--- src/rtl/xcore_gnrl_pkg.sv ---
`default_nettype none
// ==== xcore_gnrl_pkg : shared helpers for the xcore_gnrl_* blocks ====
// ==== rev 1.0                                                       ====
package xcore_gnrl_pkg;

  function automatic int unsigned clog2(input int unsigned v);
    int unsigned r;
    r = 0;
    while ((32'd1 << r) < v) r = r + 1;
    return r;
  endfunction

  function automatic bit is_pow2(input int unsigned v);
    return (v != 0) && ((v & (v - 1)) == 0);
  endfunction

endpackage
`default_nettype wire

--- src/rtl/xcore_gnrl_fifo_ptr.sv ---
`default_nettype none
// ==== xcore_gnrl_fifo_ptr : wrapping pointer counter with increment enable ====
// ==== rev 1.0                                                              ====
module xcore_gnrl_fifo_ptr
  import xcore_gnrl_pkg::*;
#(
  parameter int unsigned W = 3
) (
  input  logic         clk,
  input  logic         reset,
  input  logic         inc_i,
  output logic [W-1:0] ptr_o
);

  logic [W-1:0] ptr_q;
  logic [W-1:0] ptr_d;

  // Full-width increment: the MSB acts as the wrap flag.
  assign ptr_d = inc_i ? ptr_q + W'(1) : ptr_q;

  always_ff @(posedge clk or negedge reset) begin
    if (!reset) ptr_q <= '0;
    else        ptr_q <= ptr_d;
  end

  assign ptr_o = ptr_q;

endmodule
`default_nettype wire

--- src/rtl/xcore_gnrl_fifo.sv ---
`default_nettype none
// ==== xcore_gnrl_fifo : synchronous valid/ready FIFO, register storage ====
// ==== rev 1.0                                                          ====
module xcore_gnrl_fifo
  import xcore_gnrl_pkg::*;
#(
  parameter int unsigned DW = 8,
  parameter int unsigned DP = 4
) (
  input  logic                      clk,
  input  logic                      reset,
  input  logic                      i_vld,
  output logic                      i_rdy,
  input  logic [DW-1:0]             i_dat,
  output logic                      o_vld,
  input  logic                      o_rdy,
  output logic [DW-1:0]             o_dat,
  output logic [clog2(DP):0]        count,
  output logic                      full,
  output logic                      empty
);

  localparam int unsigned AW = clog2(DP);

  generate
    if (!is_pow2(DP) || DP < 2 || DW < 1) begin : g_param_bad
      $fatal(1, "xcore_gnrl_fifo: DP must be a power of two >= 2 and DW >= 1");
    end
  endgenerate

  logic [AW:0]   wptr_q;
  logic [AW:0]   rptr_q;
  logic          wr_fire;
  logic          rd_fire;
  logic [DW-1:0] mem_q [DP];

  assign wr_fire = i_vld & i_rdy;
  assign rd_fire = o_vld & o_rdy;

  xcore_gnrl_fifo_ptr #(.W(AW + 1)) u_wptr (
    .clk   (clk),
    .reset (reset),
    .inc_i (wr_fire),
    .ptr_o (wptr_q)
  );

  xcore_gnrl_fifo_ptr #(.W(AW + 1)) u_rptr (
    .clk   (clk),
    .reset (reset),
    .inc_i (rd_fire),
    .ptr_o (rptr_q)
  );

  always_ff @(posedge clk or negedge reset) begin
    if (!reset) begin
      for (int i = 0; i < DP; i++) mem_q[i] <= '0;
    end else begin
      for (int i = 0; i < DP; i++) begin
        if (wr_fire && (wptr_q[AW-1:0] == AW'(i))) mem_q[i] <= i_dat;
      end
    end
  end

  // Status comes from pointers only, so no input reaches a ready/valid output.
  assign empty = (wptr_q == rptr_q);
  assign full  = (wptr_q[AW] != rptr_q[AW]) && (wptr_q[AW-1:0] == rptr_q[AW-1:0]);
  assign count = wptr_q - rptr_q;
  assign i_rdy = ~full;
  assign o_vld = ~empty;
  assign o_dat = mem_q[rptr_q[AW-1:0]];

endmodule
`default_nettype wire

--- config.mk ---
export PLATFORM = asap7
export DESIGN_NAME = xcore_gnrl_fifo
export DESIGN_NICKNAME = d
export VERILOG_FILES = /design/src/rtl/xcore_gnrl_pkg.sv /design/src/rtl/xcore_gnrl_fifo_ptr.sv /design/src/rtl/xcore_gnrl_fifo.sv
export SDC_FILE = /design/constraint.sdc
export NUM_CORES = 1
export LEC_CHECK = 0
export BUFFER_PORTS_ARGS = -buffer_cell BUFx2_ASAP7_75t_R
export CAP_MARGIN = 20
export CELL_PAD_IN_SITES_DETAIL_PLACEMENT = 1
export CELL_PAD_IN_SITES_GLOBAL_PLACEMENT = 1
export CORE_MARGIN = 1
export CORE_UTILIZATION = 35
export CORNER = BC
export CTS_BUF_LIST = BUFx8_ASAP7_75t_R BUFx16f_ASAP7_75t_R
export CTS_CLUSTER_DIAMETER = 40
export CTS_CLUSTER_SIZE = 24
export DETAILED_ROUTE_END_ITERATION = 10
export PLACE_DENSITY = 0.61
export REMOVE_ABC_BUFFERS = 1
export SLEW_MARGIN = 20
export SYNTH_ARGS = -nofsm -noshare
export SYNTH_HDL_FRONTEND = slang
export SYNTH_SLANG_ARGS = --single-unit
--- constraint.sdc ---
# times in ps, capacitances in fF
create_clock -name clk -period 220 [get_ports clk]
set_input_delay 11 -clock clk [delete_from_list [all_inputs] [get_ports clk]]
set_output_delay 11 -clock clk [all_outputs]
set_load 2 [all_outputs]
--- asap7_excerpts/config.mk ---
# Some lines of asap7/config.mk
# A value set with ?= is a default, which the design's own settings replace.
export DONT_USE_CELLS          = *x1p*_ASAP7* *xp*_ASAP7*
export DONT_USE_CELLS          += SDF* ICG*
export PLACE_DENSITY ?= 0.60
export MIN_ROUTING_LAYER       ?= M2
export MIN_CLK_ROUTING_LAYER   ?= M4
export MAX_ROUTING_LAYER       ?= M7
--- asap7_excerpts/tech.lef ---
# Some lines of asap7/lef/asap7_tech_1x_201209.lef
LAYER M1
  TYPE ROUTING ;
  DIRECTION VERTICAL ;
  PITCH 0.036 ;
  WIDTH 0.018 ;
END M1
LAYER M2
  TYPE ROUTING ;
  DIRECTION HORIZONTAL ;
  WIDTH 0.018 ;
  PITCH 0.045 0.036 ;
END M2
LAYER M3
  TYPE ROUTING ;
  DIRECTION VERTICAL ;
  PITCH 0.036 ;
  WIDTH 0.018 ;
END M3
LAYER M4
  TYPE ROUTING ;
  DIRECTION HORIZONTAL ;
  PITCH 0.048 ;
  WIDTH 0.024 ;
END M4
LAYER M5
  TYPE ROUTING ;
  DIRECTION VERTICAL ;
  PITCH 0.048 ;
  WIDTH 0.024 ;
END M5
LAYER M6
  TYPE ROUTING ;
  DIRECTION HORIZONTAL ;
  PITCH 0.064 ;
  WIDTH 0.032 ;
END M6
LAYER M7
  TYPE ROUTING ;
  DIRECTION VERTICAL ;
  PITCH 0.064 ;
  WIDTH 0.032 ;
  TYPE ROUTING ;
  DIRECTION VERTICAL ;
END M7
# Some lines of asap7/lef/asap7sc7p5t_28_R_1x_220121a.lef
SITE asap7sc7p5t
  CLASS CORE ;
  SIZE 0.054 BY 0.270 ;
END asap7sc7p5t
--- asap7_excerpts/setRC.tcl ---
# Some lines of asap7/setRC.tcl
# Resistance in kohm and capacitance in fF, per um of wire. Final timing uses extracted values instead.
set_layer_rc -layer M2 -resistance 4.62311E-02 -capacitance 1.84542E-01
set_layer_rc -layer M3 -resistance 3.63251E-02 -capacitance 1.53955E-01
set_layer_rc -layer M4 -resistance 2.03083E-02 -capacitance 1.89434E-01
set_layer_rc -layer M5 -resistance 1.93005E-02 -capacitance 1.71593E-01
set_layer_rc -layer M6 -resistance 1.18619E-02 -capacitance 1.76146E-01
set_layer_rc -layer M7 -resistance 1.25311E-02 -capacitance 1.47030E-01
set_wire_rc -signal -resistance 3.23151E-02 -capacitance 1.73323E-01
set_wire_rc -clock -resistance 5.13971E-02 -capacitance 1.44549E-01
--- asap7_excerpts/cells.lib ---
/* An excerpt, not the whole library; the values are those that the flow read. Cells: for some kinds
   of gate, the type with the most instances after synthesis (run 1). It also covers part of the
   worst setup path after synthesis (run 1). Some of that path's arcs have their delay table, in
   full. Of an arc's conditions, only those that set its delay on the path are kept. Further tables
   are examples, with their first few index points only. Units and nominal conditions, the same in
   each file, are given once. Other cells, attributes and tables are omitted. */
/* asap7/lib/NLDM/asap7sc7p5t_INVBUF_RVT_FF_nldm_220122.lib.gz */
library (asap7sc7p5t_INVBUF_RVT_FF_nldm_211120) {
  delay_model : table_lookup;
  capacitive_load_unit (1,ff);
  leakage_power_unit : "1pW";
  time_unit : "1ps";
  voltage_unit : "1V";
  nom_temperature : 0;
  nom_voltage : 0.77;
  operating_conditions (PVT_0P77V_0C) {
    process : 1;
    temperature : 0;
    voltage : 0.77;
  }
  cell (INVx1_ASAP7_75t_R) {
    area : 0.04374;
    leakage_power () {
      value : 32.6162;
    }
    pin (Y) {
      direction : output;
      function : "!A";
    }
    pin (A) {
      direction : input;
      capacitance : 0.683716;
    }
  }
}
/* asap7/lib/NLDM/asap7sc7p5t_OA_RVT_FF_nldm_211120.lib.gz */
library (asap7sc7p5t_OA_RVT_FF_nldm_211120) {
  power_lut_template (power_template_7x7_x1) {
    variable_1 : input_transition_time;
    variable_2 : total_output_net_capacitance;
  }
  cell (OAI22x1_ASAP7_75t_R) {
    area : 0.1458;
    leakage_power () {
      value : 120.078;
    }
    pin (Y) {
      direction : output;
      function : "(!A1 * !A2) + (!B1 * !B2)";
      internal_power () {
        related_pin : "B2";
        when : "(!A1 * A2 * !B1)";
        rise_power (power_template_7x7_x1) {
          index_1 ("5, 10");
          index_2 ("0.72, 1.44, 2.88");
          values ( \
            "0.504092, 0.50543, 0.508642", \
            "0.495454, 0.495867, 0.501509" \
          );
        }
      }
    }
    pin (A1) {
      direction : input;
      capacitance : 1.19764;
    }
    pin (A2) {
      direction : input;
      capacitance : 1.33519;
    }
    pin (B1) {
      direction : input;
      capacitance : 1.10439;
    }
    pin (B2) {
      direction : input;
      capacitance : 1.24926;
    }
  }
}
/* asap7/lib/NLDM/asap7sc7p5t_SIMPLE_RVT_FF_nldm_211120.lib.gz */
library (asap7sc7p5t_SIMPLE_RVT_FF_nldm_250407) {
  lu_table_template (delay_template_7x7) {
    variable_1 : input_net_transition;
    variable_2 : total_output_net_capacitance;
  }
  cell (NAND2x1_ASAP7_75t_R) {
    area : 0.08748;
    cell_leakage_power : 73.0228;
    leakage_power () {
      value : 73.0228;
    }
    pin (Y) {
      direction : output;
      function : "(!A) + (!B)";
    }
    pin (A) {
      direction : input;
      capacitance : 1.07898;
    }
    pin (B) {
      direction : input;
      capacitance : 1.08055;
    }
  }
  cell (OR3x1_ASAP7_75t_R) {
    area : 0.08748;
    pin (Y) {
      direction : output;
      function : "(A) + (B) + (C)";
      timing () {
        related_pin : "A";
        timing_sense : positive_unate;
        timing_type : combinational;
        cell_rise (delay_template_7x7) {
          index_1 ("5, 10, 20, 40, 80, 160, 320");
          index_2 ("0.72, 1.44, 2.88, 5.76, 11.52, 23.04, 46.08");
          values ( \
            "9.98553, 12.0661, 15.9658, 23.5648, 38.6653, 68.8077, 129.076", \
            "11.3922, 13.4754, 17.3826, 24.9915, 40.098, 70.2436, 130.524", \
            "13.3136, 15.4268, 19.3875, 27.0134, 42.1374, 72.2847, 132.55", \
            "15.6893, 17.8332, 21.7898, 29.4486, 44.6152, 74.7701, 135.051", \
            "18.452, 20.6763, 24.6344, 32.2774, 47.4724, 77.722, 137.987", \
            "21.1642, 23.5864, 27.6587, 35.3261, 50.4209, 80.6939, 141.098", \
            "22.3065, 25.1399, 29.5836, 37.3324, 52.5463, 82.8177, 143.189" \
          );
        }
      }
    }
    pin (A) {
      direction : input;
      capacitance : 0.653695;
    }
    pin (B) {
      direction : input;
      capacitance : 0.613187;
    }
    pin (C) {
      direction : input;
      capacitance : 0.646268;
    }
  }
  cell (XOR2x1_ASAP7_75t_R) {
    area : 0.17496;
    pin (Y) {
      direction : output;
      function : "(A * !B) + (!A * B)";
      timing () {
        related_pin : "B";
        timing_sense : positive_unate;
        timing_type : combinational;
        when : "!A";
        cell_rise (delay_template_7x7) {
          index_1 ("5, 10, 20, 40, 80, 160, 320");
          index_2 ("0.72, 1.44, 2.88, 5.76, 11.52, 23.04, 46.08");
          values ( \
            "13.5361, 15.4472, 19.0917, 26.2504, 40.6037, 69.5612, 127.712", \
            "14.7802, 16.7074, 20.405, 27.6365, 42.0622, 71.0351, 129.199", \
            "16.7028, 18.7044, 22.4823, 29.8136, 44.35, 73.3321, 131.508", \
            "19.6192, 21.6052, 25.3571, 32.6195, 47.2167, 76.296, 134.495", \
            "23.1533, 25.1838, 28.9922, 36.3612, 50.9229, 79.979, 138.151", \
            "27.1938, 29.3605, 33.2226, 40.5655, 55.1547, 84.2642, 142.304", \
            "30.8121, 33.2252, 37.2909, 44.6582, 59.1192, 88.2211, 146.419" \
          );
        }
      }
    }
    pin (A) {
      direction : input;
      capacitance : 1.70045;
    }
    pin (B) {
      direction : input;
      capacitance : 1.69692;
    }
  }
}
/* asap7/lib/NLDM/asap7sc7p5t_SEQ_RVT_FF_nldm_220123.lib */
library (asap7sc7p5t_SEQ_RVT_FF_nldm_220123) {
  lu_table_template (delay_template_7x7) {
    variable_1 : input_net_transition;
    variable_2 : total_output_net_capacitance;
  }
  power_lut_template (passive_power_template_7x1) {
    variable_1 : input_transition_time;
  }
  cell (DFFASRHQNx1_ASAP7_75t_R) {
    area : 0.37908;
    leakage_power () {
      value : 190.671;
    }
    pin (QN) {
      direction : output;
      function : "IQN";
      timing () {
        related_pin : "CLK";
        timing_sense : non_unate;
        timing_type : rising_edge;
        cell_rise (delay_template_7x7) {
          index_1 ("5, 10, 20, 40, 80, 160, 320");
          index_2 ("0.72, 1.44, 2.88, 5.76, 11.52, 23.04, 46.08");
          values ( \
            "36.9439, 40.4758, 46.3054, 55.9834, 72.4464, 103.23, 163.707", \
            "38.459, 42.001, 47.8334, 57.5094, 74.0094, 104.727, 165.441", \
            "41.1668, 44.7092, 50.5411, 60.2201, 76.7139, 107.432, 168.159", \
            "45.1073, 48.6359, 54.4694, 64.1477, 80.6348, 111.372, 172.001", \
            "50.24, 53.786, 59.6159, 69.2883, 85.7843, 116.456, 177.253", \
            "56.9003, 60.432, 66.263, 75.9417, 92.3965, 123.158, 183.723", \
            "64.9872, 68.507, 74.3301, 83.9773, 100.474, 131.281, 191.669" \
          );
        }
      }
    }
    pin (CLK) {
      direction : input;
      capacitance : 0.503152;
      internal_power () {
        when : "(!D * !RESETN * !SETN * !QN)";
        rise_power (passive_power_template_7x1) {
          index_1 ("5, 10");
          values ( \
            "0.3345, 0.32966" \
          );
        }
      }
    }
    pin (D) {
      direction : input;
      capacitance : 0.623429;
    }
    pin (RESETN) {
      direction : input;
      capacitance : 0.802909;
    }
    pin (SETN) {
      direction : input;
      capacitance : 1.16446;
    }
    ff (IQN,IQNN) {
      clear : "!SETN";
      clocked_on : "CLK";
      next_state : "!D";
      preset : "!RESETN";
    }
  }
}
# After elaboration in Yosys (flattened, before gate mapping)
# Index checks and enable logic that the tools add are counted.
[word_totals]
ff_bits = 38
in_bits = 12
out_inout_bits = 15
elab_cells = 30
[classes]
add_sub_neg = 3
n_lt_le_gt_ge = 1
eq_ne = 6
n_mux = 3
n_bitwise = 5
n_reduce_logical = 6
[op_table]
columns = ["operator", "count"]
rows = [
  ["8-bit binary-select mux with 2-bit select", 1],
  ["8-bit 2-to-1 mux", 2],
  ["3-bit by 1-bit adder with 3-bit output, second input constant", 2],
  ["1-bit logical AND", 5],
  ["2-bit == test, second input constant", 2],
  ["3-bit == test", 1],
  ["3-bit greater-or-equal comparator, second input constant", 1],
  ["2-bit NOT with 3-bit output", 1],
  ["3-bit subtractor", 1],
  ["1-bit AND", 2],
  ["2-bit by 1-bit == test with 1-bit output, second input constant", 1],
  ["2-bit == test", 1],
  ["2-bit logical NOT", 1],
  ["1-bit NOT", 2],
  ["1-bit inequality test", 1],
]

# Longest topological paths before layout
# Gate-level depths: netlist (run 1).
[logic_depth]
word_depth = 5
ltp_mapped = 7
ltp_nobuf = 4

# Modules after synthesis
# A second synthesis (run 1) with hierarchy kept.
[hier_totals]
hier_cells = 197
hier_area_um2 = 30.122
[modules_own_cells]
columns = ["mod", "instances", "cells_per_inst", "area_each_um2", "seq_area_each_um2"]
rows = [
  ["xcore_gnrl_fifo", 1, 173, 26.157, 12.131],
  ["xcore_gnrl_fifo_ptr", 2, 12, 1.983, 1.137],
]

# Least setup slack after synthesis (run 1)
# OpenSTA, ideal clock, no wires.
[synth_timing]
path_kind = "register to register"
start = "register u_wptr.ptr_q[0], in the netlist u_wptr.ptr_o[0]"
end = "register u_wptr.ptr_q[2], in the netlist u_wptr.ptr_o[2]"
setup_ps = 15.4
arrival_time_ps = 167.4
required_ps = 204.6
path_slack_ps = 37.2
stages_incl_launch_ff = 7
path_buffers = 2
synth_period_minus_slack_ps = 182.8
path_cell_list = "DFFASRHQNx1 XOR2x1 OR3x1 BUFx6f AND4x1 BUFx6f XNOR2x1"
[synth_between]
elab_chain_len = 4
word_cells_on_any_way = 5
classes_between = "add/sub (1); eq/ne (1); bitwise (2); reduce/logical (1)"
[synth_rtl]
columns = ["element", "line_no", "rtl"]
rows = [
  ["start, declared", "xcore_gnrl_fifo_ptr.sv:15", "logic [W-1:0] ptr_q;"],
  ["start signal, assigned", "xcore_gnrl_fifo_ptr.sv:23", "else ptr_q <= ptr_d;"],
  ["2-bit == test", "xcore_gnrl_fifo.sv:66", "assign full = (wptr_q[AW] != rptr_q[AW]) && (wptr_q[AW-1:0] == rptr_q[AW-1:0]);"],
  ["1-bit logical AND", "xcore_gnrl_fifo.sv:66", ""],
  ["1-bit NOT", "xcore_gnrl_fifo.sv:68", "assign i_rdy = ~full;"],
  ["via i_rdy", "xcore_gnrl_fifo.sv:13", "output logic i_rdy,"],
  ["1-bit AND", "xcore_gnrl_fifo.sv:37", "assign wr_fire = i_vld & i_rdy;"],
]
# The timed path passes the listed nets, and every way through them passes these cells.
# A chain may end at the register's enable or synchronous reset.

# Worst setup path after layout (run 1)
[layout_timing]
start = "register u_rptr.ptr_q[1], in the netlist u_rptr.ptr_o[1]"
end = "output o_dat[1]"
[layout_between]
elab_chain_len = 4
[layout_rtl]
columns = ["element", "line_no", "rtl"]
rows = [
  ["start, declared", "xcore_gnrl_fifo_ptr.sv:15", ""],
  ["start signal, assigned", "xcore_gnrl_fifo_ptr.sv:23", ""],
  ["2-bit NOT with 3-bit output (not written as such)", "xcore_gnrl_fifo.sv:70", "assign o_dat = mem_q[rptr_q[AW-1:0]];"],
  ["8-bit binary-select mux with 2-bit select", "xcore_gnrl_fifo.sv:70", ""],
  ["8-bit 2-to-1 mux (not written as such) (2 in a row)", "xcore_gnrl_fifo.sv:70", ""],
  ["end, declared", "xcore_gnrl_fifo.sv:17", "output logic [DW-1:0] o_dat,"],
]
# Every way passes these cells. The select of a mux whose other input is x is not followed.

# Cells and area after synthesis (run 1), for the excerpt's cell types
[synth_cell_usage]
columns = ["cell_type", "count", "total_area_um2"]
rows = [
  ["DFFASRHQNx1", 38, 14.405],
  ["NAND2x1", 26, 2.274],
  ["INVx1", 22, 0.962],
  ["OAI22x1", 16, 2.333],
  ["OR3x1", 5, 0.437],
  ["XOR2x1", 2, 0.350],
  ["types not in the excerpt (21)", 83, 8.938],
  ["total", 192, 29.699],
]

# Worst setup path after synthesis (run 1), arc by arc
# OpenSTA, ideal clock, no wires.
[synth_launch]
path_kind = "register to register"
launch_clock_arrival_ps = 0.0
[synth_path_arcs]
columns = ["cell_type", "pins", "edge_in_out", "input_slew_ps", "output_load_fF", "cell_delay_ps", "t_out_ps"]
rows = [
  ["DFFASRHQNx1", "CLK to QN", "rise to rise", 0.0, 5.10, 52.2, 52.2],
  ["XOR2x1", "B to Y", "rise to rise", 40.1, 3.31, 26.4, 78.7],
  ["OR3x1", "A to Y", "rise to rise", 28.6, 1.33, 16.1, 94.8],
  ["BUFx6f", "A to Y", "rise to rise", 10.7, 5.05, 14.2, 109.0],
  ["AND4x1", "D to Y", "rise to rise", 8.5, 1.33, 24.4, 133.4],
  ["BUFx6f", "A to Y", "rise to rise", 14.8, 10.74, 18.2, 151.6],
  ["XNOR2x1", "B to Y", "rise to rise", 14.3, 0.62, 15.8, 167.4],
]
[synth_capture]
arrival_time_ps = 167.4
required_ps = 204.6
path_slack_ps = 37.2

==> impl_metrics.csv, run 1 <==
group,metric,value,unit
critical_path,cp_max_fo,15,
cells_and_area,syn2layout_area_growth,23.2,%
synth,synthTopCellsByCount,"38 x DFFASRHQNx1, 26 x NAND2x1, 22 x INVx1",
sta,period_share,95.8,%
route,antenna_left,0,
critical_path,max_stage_delay,45,ps
cts,cts_root_buf,"BUFx8",
cts,insertion_delay,36,ps
cells_and_area,antenna_cells,0,
critical_path,slowest_stage,"DFFASRHQNx1",
sta,min_period,211,ps
die,rows,33,
sta,max_freq,4.75,GHz
global_route,grt_pass1_vias,2075,
global_route,grt_usage,7.15,%
status,run_status,"finished, final reports clean",
synth,ys_warn_count,1,
sta,worstMarginPinSlew,131,ps
critical_path,worstPathRequired,209,ps
die,start_util,36.3,%
synth,ys_seq_area_share,48.5,%
placed_design,place_congestion,0.538,
min_path,hp-class,"in2reg",
placed_design,dp_hpwl,453,um
critical_path,crit_top_cell,"BUFx6f",
global_route,grt_max_degree,39,
route,drc,0,
run,cap_violations,0,
global_route,grt_pass1_wl,1.08,mm
sta,finalHoldViolations,0,
cells_and_area,drive_above_1_share,29.1,%
sta,fin_ws,9.30,ps
synth,async_flop_share,100,%
die,core_area,81.8,um2
synth,synth.cell_area,29.7,um2
sta,fin_skew,1.57,ps
synth,avgSynthCellArea,0.155,um2
route,finalWirelength,702,um
die,die_y,11.2,um
sta,setup_viol,0,
sta,rsz0062_at_grt,"false",
die,ioPinCount,27,
synth,netlist.area_leader.share,48.5,%
sta,tns,0,ps
route,vias,2136,
route,viasPerCell,6.40,
die,die_area,126,um2
placed_design,pre_cts_ws,21.6,ps
cts,path_clk_slew,12,ps
placed_design,place_inst,315,
pwr,finalPower,0.00177,W
cells_and_area,final_cells,334,
die,fp.dieW,11.2,um
synth,yosysMostFrequentCell,"DFFASRHQNx1",
cells_and_area,fin_nets,281,
critical_path,cp_cell_sequence,"BUFx6f -> INVx1 -> BUFx6f -> NAND2x1 -> OA21x2 -> AO21x1 -> BUFx2",
critical_path,start_kind,"flip-flop",
sta,slew-limit-headroom,59.1,%
sta,drv_slew,0,
pwr,leakage,16.1,nW
synth,synth_cell_types,27,
critical_path,cp-end-kind,"output port",
cts,cts_htree_levels,2,
synth,synthCells,192,
synth,ys_ff_latch,38,
cts,numCtsBuffers,5,
cts,cts_buffer_depth,2,
synth,synthTopCellsByArea,"DFFASRHQNx1 49%, OAI22x1 7.9%, NAND2x1 7.7%, AO32x1 5.9%, INVx1 3.2%",
global_route,grt_overflow,0,
synth,synth_top_cell_by_area,"DFFASRHQNx1",
route,wl_per_cell,2.10,um
critical_path,cp.arrival,200,ps
synth,synthFlopType,"DFFASRHQNx1",
cts,cts_tree,"done",
placed_design,port-buffer-count,26,
route,dr.pass1.iters,3,
placed_design,place_area,34.6,um2
cts,cts.sinks,38,
pwr,ir_worst_vdd,9.79,mV
cells_and_area,design_area,36.6,um2
pwr,p_per_area,48500,nW/um2
route,drt_iter0_drc,37,
critical_path,path_class,"reg2out",
[path summary, 6_finish.rpt]
path	to	cells past startpoint	slack [ps]	start
max	o_dat[1]	7	9	u_rptr.ptr_o[1]$_DFFE_PN0P_
min	u_wptr.ptr_o[0]$_DFFE_PN0P_	3	0.5	i_vld
max reg2reg	mem_q[31]$_DFFE_PN0P_	5	17	u_rptr.ptr_o[1]$_DFFE_PN0P_
min reg2reg	mem_q[20]$_DFFE_PN0P_	1	38	mem_q[20]$_DFFE_PN0P_
max in group asynchronous	mem_q[2]$_DFFE_PN0P_	2	185	reset
min in group asynchronous	u_wptr.ptr_o[0]$_DFFE_PN0P_	2	7	reset
[metal layers]
layer  up-vias  track usage (%)  wire (um)  part of all wire [%]
M1         774                -          -                     -
M2        1254             16.1        277                    39
M3          83             14.7        358                    51
M4          25             2.07         43                   6.1
M5           0             1.98         22                   3.1
M6           0                0          0                     0
M7           -                0          0                     0
[worst max-delay path, delay by kind of cell (launching register included)]
kind                   cells  cell delay [ps]
AND/OR/NAND/NOR            1               12
AO/OA/AOI/OAI              2               29
flip-flops                 1               45
buffers and inverters      4               72
[metrics by stage]
stage / utilization (%) / hold slack, ps
after floorplan: - / -5.90
after global placement: 42.4 / 30.2
after detailed placement: 42.4 / 30.4
after CTS: 44.7 / 0.0803
after global routing: 44.7 / 1.02
final: 44.7 / 0.541
[timing repair]
item | in CTS | in global routing
gates resized for setup | 1 | 2
setup endpoints to repair | 7 | 5
endpoints found under the hold margin | 35 | 0
pin swaps | 0 | 0
gates cloned | 1 | 0
hold buffers | 10 | 0
setup buffers | 1 | 0
[placed cells by master, fill, tap and decap left out, drive strengths merged]
cell type	count
BUF	51
DFFASRHQN	38
TIEHI	38
NAND2	26
INV	25
OAI22	16
AO32	15
AO21	9
OA211	8
OA21	7
AND3	7
XNOR2	6
OR3	5
AOI21	3
NOR2	3
XOR2	3
AND2	2
NOR3	2
AOI22	1
OR2	1
AND4	1
FA	1
[cell families (layout without fill, tap and decap cells)]
family / count (synthesis) / count (layout) / share of synthesized area [%]
AOI/OAI and AO/OA: 59 / 59 / 23.6
xor gates and xnor gates: 9 / 9 / 5.01
adders and majority gates: 1 / 1 / 0.687
buffers and inverters: 37 / 76 / 7.66
DFF: 38 / 38 / 48.5
other: 1 / 38 / 0.147
and+or+nand+nor: 47 / 47 / 14.4
[where the power goes]
group | total (W) | switching [W] | internal [W]
logic | 0.00104 | 0.000537 | 0.000500
registers | 0.000541 | 0.0000928 | 0.000448
clock network | 0.000196 | 0.0000897 | 0.000106
total | 0.00177 | 0.000720 | 0.00105
[registers in the layout, summed over array words and instances (netlist names)]
signal	flops
mem_q	32
u_rptr.ptr_o	3
u_wptr.ptr_o	3
[area by class of cell]
class                           instances  area [um2]
Clock buffer                            5       0.875
Clock inverter                          2       0.117
Fill cell                             548        45.2
Inverter                               23        1.02
Multi-Input combinational cell        116        13.0
Sequential cell                        38        14.4
Tap cell                               66        1.92
Tie cell                               38        1.66
Timing Repair Buffer                   46        3.60
(Power assumes the default switching activity.)
==> inputs of run 2 (changes only) <==
==> constraint.sdc (replaced) <==
# times in ps, capacitances in fF
create_clock -name clk -period 220 [get_ports clk]
set_input_delay 33 -clock clk [delete_from_list [all_inputs] [get_ports clk]]
set_output_delay 33 -clock clk [all_outputs]
set_load 2 [all_outputs]
==> run 2 against run 1 <==
  * Hold slack improved by 12 ps
  * Clock-buffer cell count up 1
  * Flip-flop and latch count did not move
  * Register-to-register slack better by 5 ps
  * Largest cell class unchanged
  * Largest power group unchanged
  * Highest routed layer unchanged
==> impl_metrics.csv, run 2 (synthesis results as in run 1) <==
group,metric,value,unit
status,run_status,"finished, final reports clean",
pwr,finalPower,0.00187,W
cts,cts-hold-fix-buffers,0,
placed_design,place_congestion,0.538,
critical_path,cp_max_fo,5,
critical_path,ff2ff_setup_slack,22,ps
cells_and_area,design_area,37.0,um2
sta,tns,0,ps
critical_path,crit_top_cell,"BUFx3",
critical_path,max_stage_delay,54,ps
sta,min_period,216,ps
critical_path,crit_buf_inv,3,
global_route,grt_pass1_wl,1.05,mm
sta,setup_viol,0,
critical_path,path_class,"reg2out",
global_route,grt_overflow,0,
placed_design,port-buffer-count,26,
route,finalWirelength,701,um
die,ioPinCount,27,
sta,finalHoldViolations,0,
run,cap_violations,0,
global_route,grt_pass1_vias,2044,
sta,worstMarginPinSlew,134,ps
critical_path,cp-end-kind,"output port",
cts,path_clk_slew,12,ps
cts,insertion_delay,36,ps
route,vias,2144,
sta,fin_skew,1.98,ps
global_route,grt_max_degree,39,
route,viasPerCell,6.50,
critical_path,start_kind,"flip-flop",
die,die_y,11.2,um
cells_and_area,syn2layout_area_growth,24.5,%
die,start_util,36.3,%
sta,slew-limit-headroom,58.0,%
pwr,p_per_area,50700,nW/um2
placed_design,dp_hpwl,471,um
route,antenna_left,0,
cts,cts_buffer_depth,2,
sta,max_freq,4.62,GHz
cells_and_area,largest_reg_flops,32,
cts,cts_htree_levels,2,
route,drt_iter0_drc,60,
cells_and_area,fin_nets,276,
cts,cts_tree,"done",
sta,rsz0062_at_grt,"true",
cells_and_area,utilization,45.2,%
die,fp.dieW,11.2,um
cells_and_area,drive_above_1_share,30.3,%
critical_path,worstPathRequired,187,ps
route,drc,0,
critical_path,slowest_stage,"DFFASRHQNx1",
cells_and_area,layout_common_cells,"38 x DFFASRHQNx1, 38 x TIEHIx1, 22 x INVx1, 22 x NAND2x1, 20 x BUFx2",
critical_path,cp.arrival,183,ps
min_path,hp-class,"in2reg",
cells_and_area,regMostFlops,"mem_q",
cts,cts_root_buf,"BUFx8",
route,wl_per_cell,2.12,um
route,dr.pass1.iters,6,
die,rows,33,
cells_and_area,antenna_cells,0,
pwr,ir_worst_vdd,9.81,mV
placed_design,place_area,34.6,um2
cts,numCtsBuffers,5,
critical_path,crit_family,"flip-flops",
global_route,grt_usage,6.84,%
cts,cts.sinks,38,
sta,period_share,98.3,%
pwr,leakage,16.9,nW
critical_path,cp_cell_sequence,"BUFx3 -> XOR2x1 -> OR3x2 -> INVx1 -> BUFx3",
sta,drv_slew,0,
die,die_area,126,um2
die,core_area,81.8,um2
-- run 2: cell types whose count changed in the layout (fill, tap and decap cells not counted), sizes merged --
cell  previous run  this run
BUF             51        47
-- run 2: report_power, final --
group	switching [W]	total (W)	leakage, nW	internal (W)
sequential	0.000108	0.000556	4.38	0.000448
combinational	0.000545	0.00110	11.6	0.000555
clock	0.0000929	0.000219	0.962	0.000126
total	0.000746	0.00187	16.9	0.00113
-- run 2: cell type report --
| class | count | area [um2] |
|---|---|---|
| tie cells | 38 | 1.66 |
| multi-input cells | 116 | 13.2 |
| inverters | 23 | 1.04 |
| repair buffers | 41 | 3.56 |
| well taps | 66 | 1.92 |
| clock buffers | 6 | 1.05 |
| fillers | 509 | 44.8 |
| flip-flops and latches | 38 | 14.4 |
| clock inverters | 2 | 0.102 |
-- run 2: per-layer routing --
metal / vias to the layer above / wire [um] / track usage (%)
M1: 764 / - / -
M2: 1255 / 278 / 15.9
M3: 98 / 353 / 13.9
M4: 27 / 47 / 1.55
M5: 0 / 21 / 1.98
M6: 0 / 0 / 0
M7: - / 0 / 0
-- run 2: final timing paths --
path | startpoint | to | depth (start not counted)
worst max register to register | u_rptr.ptr_o[1]$_DFFE_PN0P_ | mem_q[0]$_DFFE_PN0P_ | 6
max in group asynchronous | reset | mem_q[31]$_DFFE_PN0P_ | 1
min in group asynchronous | reset | u_wptr.ptr_o[0]$_DFFE_PN0P_ | 1
worst max-delay path | u_rptr.ptr_o[1]$_DFFE_PN0P_ | full | 5
worst min-delay path | o_rdy | u_rptr.ptr_o[0]$_DFFE_PN0P_ | 3
worst min register to register | mem_q[20]$_DFFE_PN0P_ | mem_q[20]$_DFFE_PN0P_ | 1
-- run 2: per-stage QoR --
step / setup WS [ps] / hold slack, ps / cells
final: 3.65 / 12.6 / 330
after global routing: -2.70 / 12.2 / 330
after CTS: 2.78 / 11.9 / 327
after detailed placement: 23.1 / 37.8 / 315
after global placement: 25.0 / 37.4 / 315
after floorplan: -41.7 / 16.1 / 215
-- run 2: worst register-to-register path, stage delays in order (launching register included) --
cell	delay, ps
DFFASRHQNx1	54
BUFx3	22
XOR2x1	18
OR3x2	30
AND4x1	21
BUFx3	24
OAI22x1	15
-- run 2: repair_timing --
action	in CTS	in global routing
endpoints found under the hold margin	0	0
resized for setup	3	17
gates cloned	0	1
setup buffers	4	2
pin swaps	0	6
setup endpoints to repair	10	9
==> inputs of run 3 (changes only) <==
--- a/config.mk
+++ b/config.mk
@@ -10,5 +10,5 @@
 export CELL_PAD_IN_SITES_DETAIL_PLACEMENT = 1
 export CELL_PAD_IN_SITES_GLOBAL_PLACEMENT = 1
-export CORE_MARGIN = 1
+export CORE_MARGIN = 1.2
 export CORE_UTILIZATION = 35
 export CORNER = BC
==> constraint.sdc (replaced) <==
# times in ps, capacitances in fF
create_clock -name clk -period 220 [get_ports clk]
set_input_delay 22 -clock clk [delete_from_list [all_inputs] [get_ports clk]]
set_output_delay 22 -clock clk [all_outputs]
set_load 2 [all_outputs]
==> run 3 against run 2 <==
  * Die area is 7.3% higher
  * First-iteration DRC count is 3.3% higher
  * Routed wire length is 7.6% lower
  * Setup slack better by 6.8 ps
  * Core utilization is 1.0 points lower
  * Largest power group unchanged
  * Non-clock buffer count is 4 lower
  * Critical path type unchanged
  * Clock power is 8% lower
  * Largest cell class unchanged
  * Clock skew is 0.30 ps lower
==> impl_metrics.csv, run 3 (synthesis results as in run 1) <==
group,metric,value,unit
route,antenna_left,0,
critical_path,max_stage_delay,59,ps
critical_path,cp.arrival,188,ps
pwr,leakage,15.7,nW
pwr,ir_worst_vdd,9.19,mV
critical_path,ff2ff_setup_slack,24,ps
cts,cts_resized,0,
route,wl_per_cell,1.99,um
run,cap_violations,0,
route,wl_m2,285,um
cts,numCtsBuffers,5,
route,drt_iter0_drc,62,
cts,path_clk_slew,12,ps
global_route,grt_usage,5.98,%
sta,fin_ws,10.4,ps
critical_path,worstPathRequired,198,ps
critical_path,crit_start,"u_rptr.ptr_o[0]$_DFFE_PN0P_",
global_route,grt_pass1_wl,1.00,mm
cells_and_area,regMostFlops,"mem_q",
pwr,seq_power_share,31.2,%
global_route,grt_overflow,0,
pwr,p_per_area,49200,nW/um2
pwr,pwr-share-comb,57.3,%
cts,cts_root_buf,"BUFx8",
critical_path,r2r_cells,6,
min_path,hold_path_depth,3,
placed_design,dp_hpwl,463,um
critical_path,cp-end-kind,"output port",
sta,setup_viol,0,
sta,max_freq,4.77,GHz
placed_design,port-buffer-count,26,
cts,insertion_delay,36,ps
route,route.m3.wl,304,um
critical_path,cp_max_fo,6,
pwr,finalPower,0.00177,W
die,die_y,11.6,um
critical_path,crit_buf_inv,2,
die,start_util,36.5,%
cells_and_area,final_cells,326,
cts,cts-hold-fix-buffers,0,
cells_and_area,syn2layout_area_growth,20.9,%
cells_and_area,drive_above_1_share,26.9,%
route,drc,0,
cts,cts_buffer_depth,2,
cells_and_area,antenna_cells,0,
die,fp.dieW,11.6,um
sta,hold_ws,1.90,ps
cells_and_area,fill_cells,509,
die,die_area,135,um2
placed_design,pre_cts_ws,23.6,ps
pwr,clock_power_share,11.5,%
min_path,hold_end,"u_rptr.ptr_o[0]$_DFFE_PN0P_",
cts,cts.sinks,38,
sta,fin_skew,1.68,ps
critical_path,reg2reg_to,"mem_q[4]$_DFFE_PN0P_",
cts,cts_setup_buffers,0,
route,dr_wl_m4,34,um
sta,rsz0062_at_grt,"false",
placed_design,place_inst,316,
min_path,min_from,"o_rdy",
route,finalWirelength,648,um
route,vias,2047,
global_route,grt_pass1_vias,1891,
critical_path,path_class,"reg2out",
critical_path,cp_cell_sequence,"INVx1 -> NAND2x1 -> FAx1 -> XNOR2x2 -> BUFx2",
die,ioPinCount,27,
sta,min_period,210,ps
die,core_area,81.3,um2
critical_path,crit_family,"flip-flops",
pwr,power.switching,0.000714,W
cells_and_area,fin_nets,272,
sta,finalHoldViolations,0,
die,rows,33,
placed_design,place_congestion,0.554,
status,run_status,"finished, final reports clean",
cts,cts_tree,"done",
pwr,switching_share,40.4,%
cells_and_area,largest_reg_flops,32,
global_route,grt_max_degree,39,
sta,drv_slew,0,
route,dr.pass1.iters,4,
min_path,hp-class,"in2reg",
cts,cts_htree_levels,2,
sta,worstMarginPinSlew,125,ps
route,viasPerCell,6.28,
critical_path,start_kind,"flip-flop",
cells_and_area,layout_common_cells,"38 x DFFASRHQNx1, 38 x TIEHIx1, 26 x NAND2x1, 26 x BUFx2, 22 x INVx1",
critical_path,slowest_stage,"DFFASRHQNx1",
critical_path,r2r_start,"u_rptr.ptr_o[1]$_DFFE_PN0P_",
sta,slew-limit-headroom,61.0,%
pwr,intPower,0.00105,W
sta,period_share,95.3,%
## run 3: cell count changes in the layout (fill, tap and decap cells not counted), sizes merged
cell | before | now
INV | 25 | 26
BUF | 47 | 42
## run 3: worst reg2reg max path, stage delays in order (launching register included)
cell         delay, ps
DFFASRHQNx1         50
BUFx3               19
XOR2x1              18
OR3x1               31
AND4x1              23
BUFx3               23
OAI22x1             16
## run 3: worst max-delay path by stage
stage | to | slack [ps] | cells past startpoint
6_report | count[2] | 10 | 5
5_1_grt | o_dat[5] | 2 | 6
4_1_cts | o_dat[3] | 4 | 6
3_5_place_dp | mem_q[5]$_DFFE_PN0P_ | 24 | 5
3_3_place_gp | mem_q[3]$_DFFE_PN0P_ | 27 | 5
2_1_floorplan | mem_q[16]$_DFFE_PN0P_ | -42 | 4
## run 3: final cells by class
type / count / area [um2] / area share (%)
Sequential cell: 38 / 14.4 / 40.1
Tie cell: 38 / 1.66 / 4.63
Multi-Input combinational cell: 116 / 13.0 / 36.1
Tap cell: 66 / 1.92 / 5.36
Clock buffer: 5 / 0.875 / 2.44
Clock inverter: 3 / 0.190 / 0.528
Timing Repair Buffer: 37 / 2.86 / 7.96
Inverter: 23 / 1.02 / 2.84
## run 3: through the flow
| stage | setup TNS [ps] | instance area, um2 | util, % |
|---|---|---|---|
| final | 0 | 35.9 | 44.2 |
| after global routing | 0 | 35.9 | 44.2 |
| after CTS | 0 | 35.7 | 43.9 |
| after detailed placement | 0 | 34.7 | 42.6 |
| after global placement | 0 | 34.7 | 42.6 |
| after floorplan | -984 | 30.1 | - |
## run 3: power by group through the flow
stage | sequential, W | combinational [W] | clock [W]
floorplan | 0.000582 | 0.000720 | 0
global placement | 0.000560 | 0.00101 | 0
detailed placement | 0.000560 | 0.00101 | 0
CTS | 0.000555 | 0.00101 | 0.000205
global route | 0.000559 | 0.00106 | 0.000214
finish | 0.000551 | 0.00101 | 0.000202
## run 3: metal layers
| metal | GRT usage, % | share of wire [%] | vias to the layer above |
|---|---|---|---|
| M1 | - | - | 755 |
| M3 | 11.6 | 47 | 73 |
| M7 | 0 | 0 | - |
| M4 | 1.79 | 5.2 | 22 |
| M6 | 0 | 0 | 0 |
| M5 | 2.09 | 3.7 | 0 |
| M2 | 13.8 | 44 | 1197 |
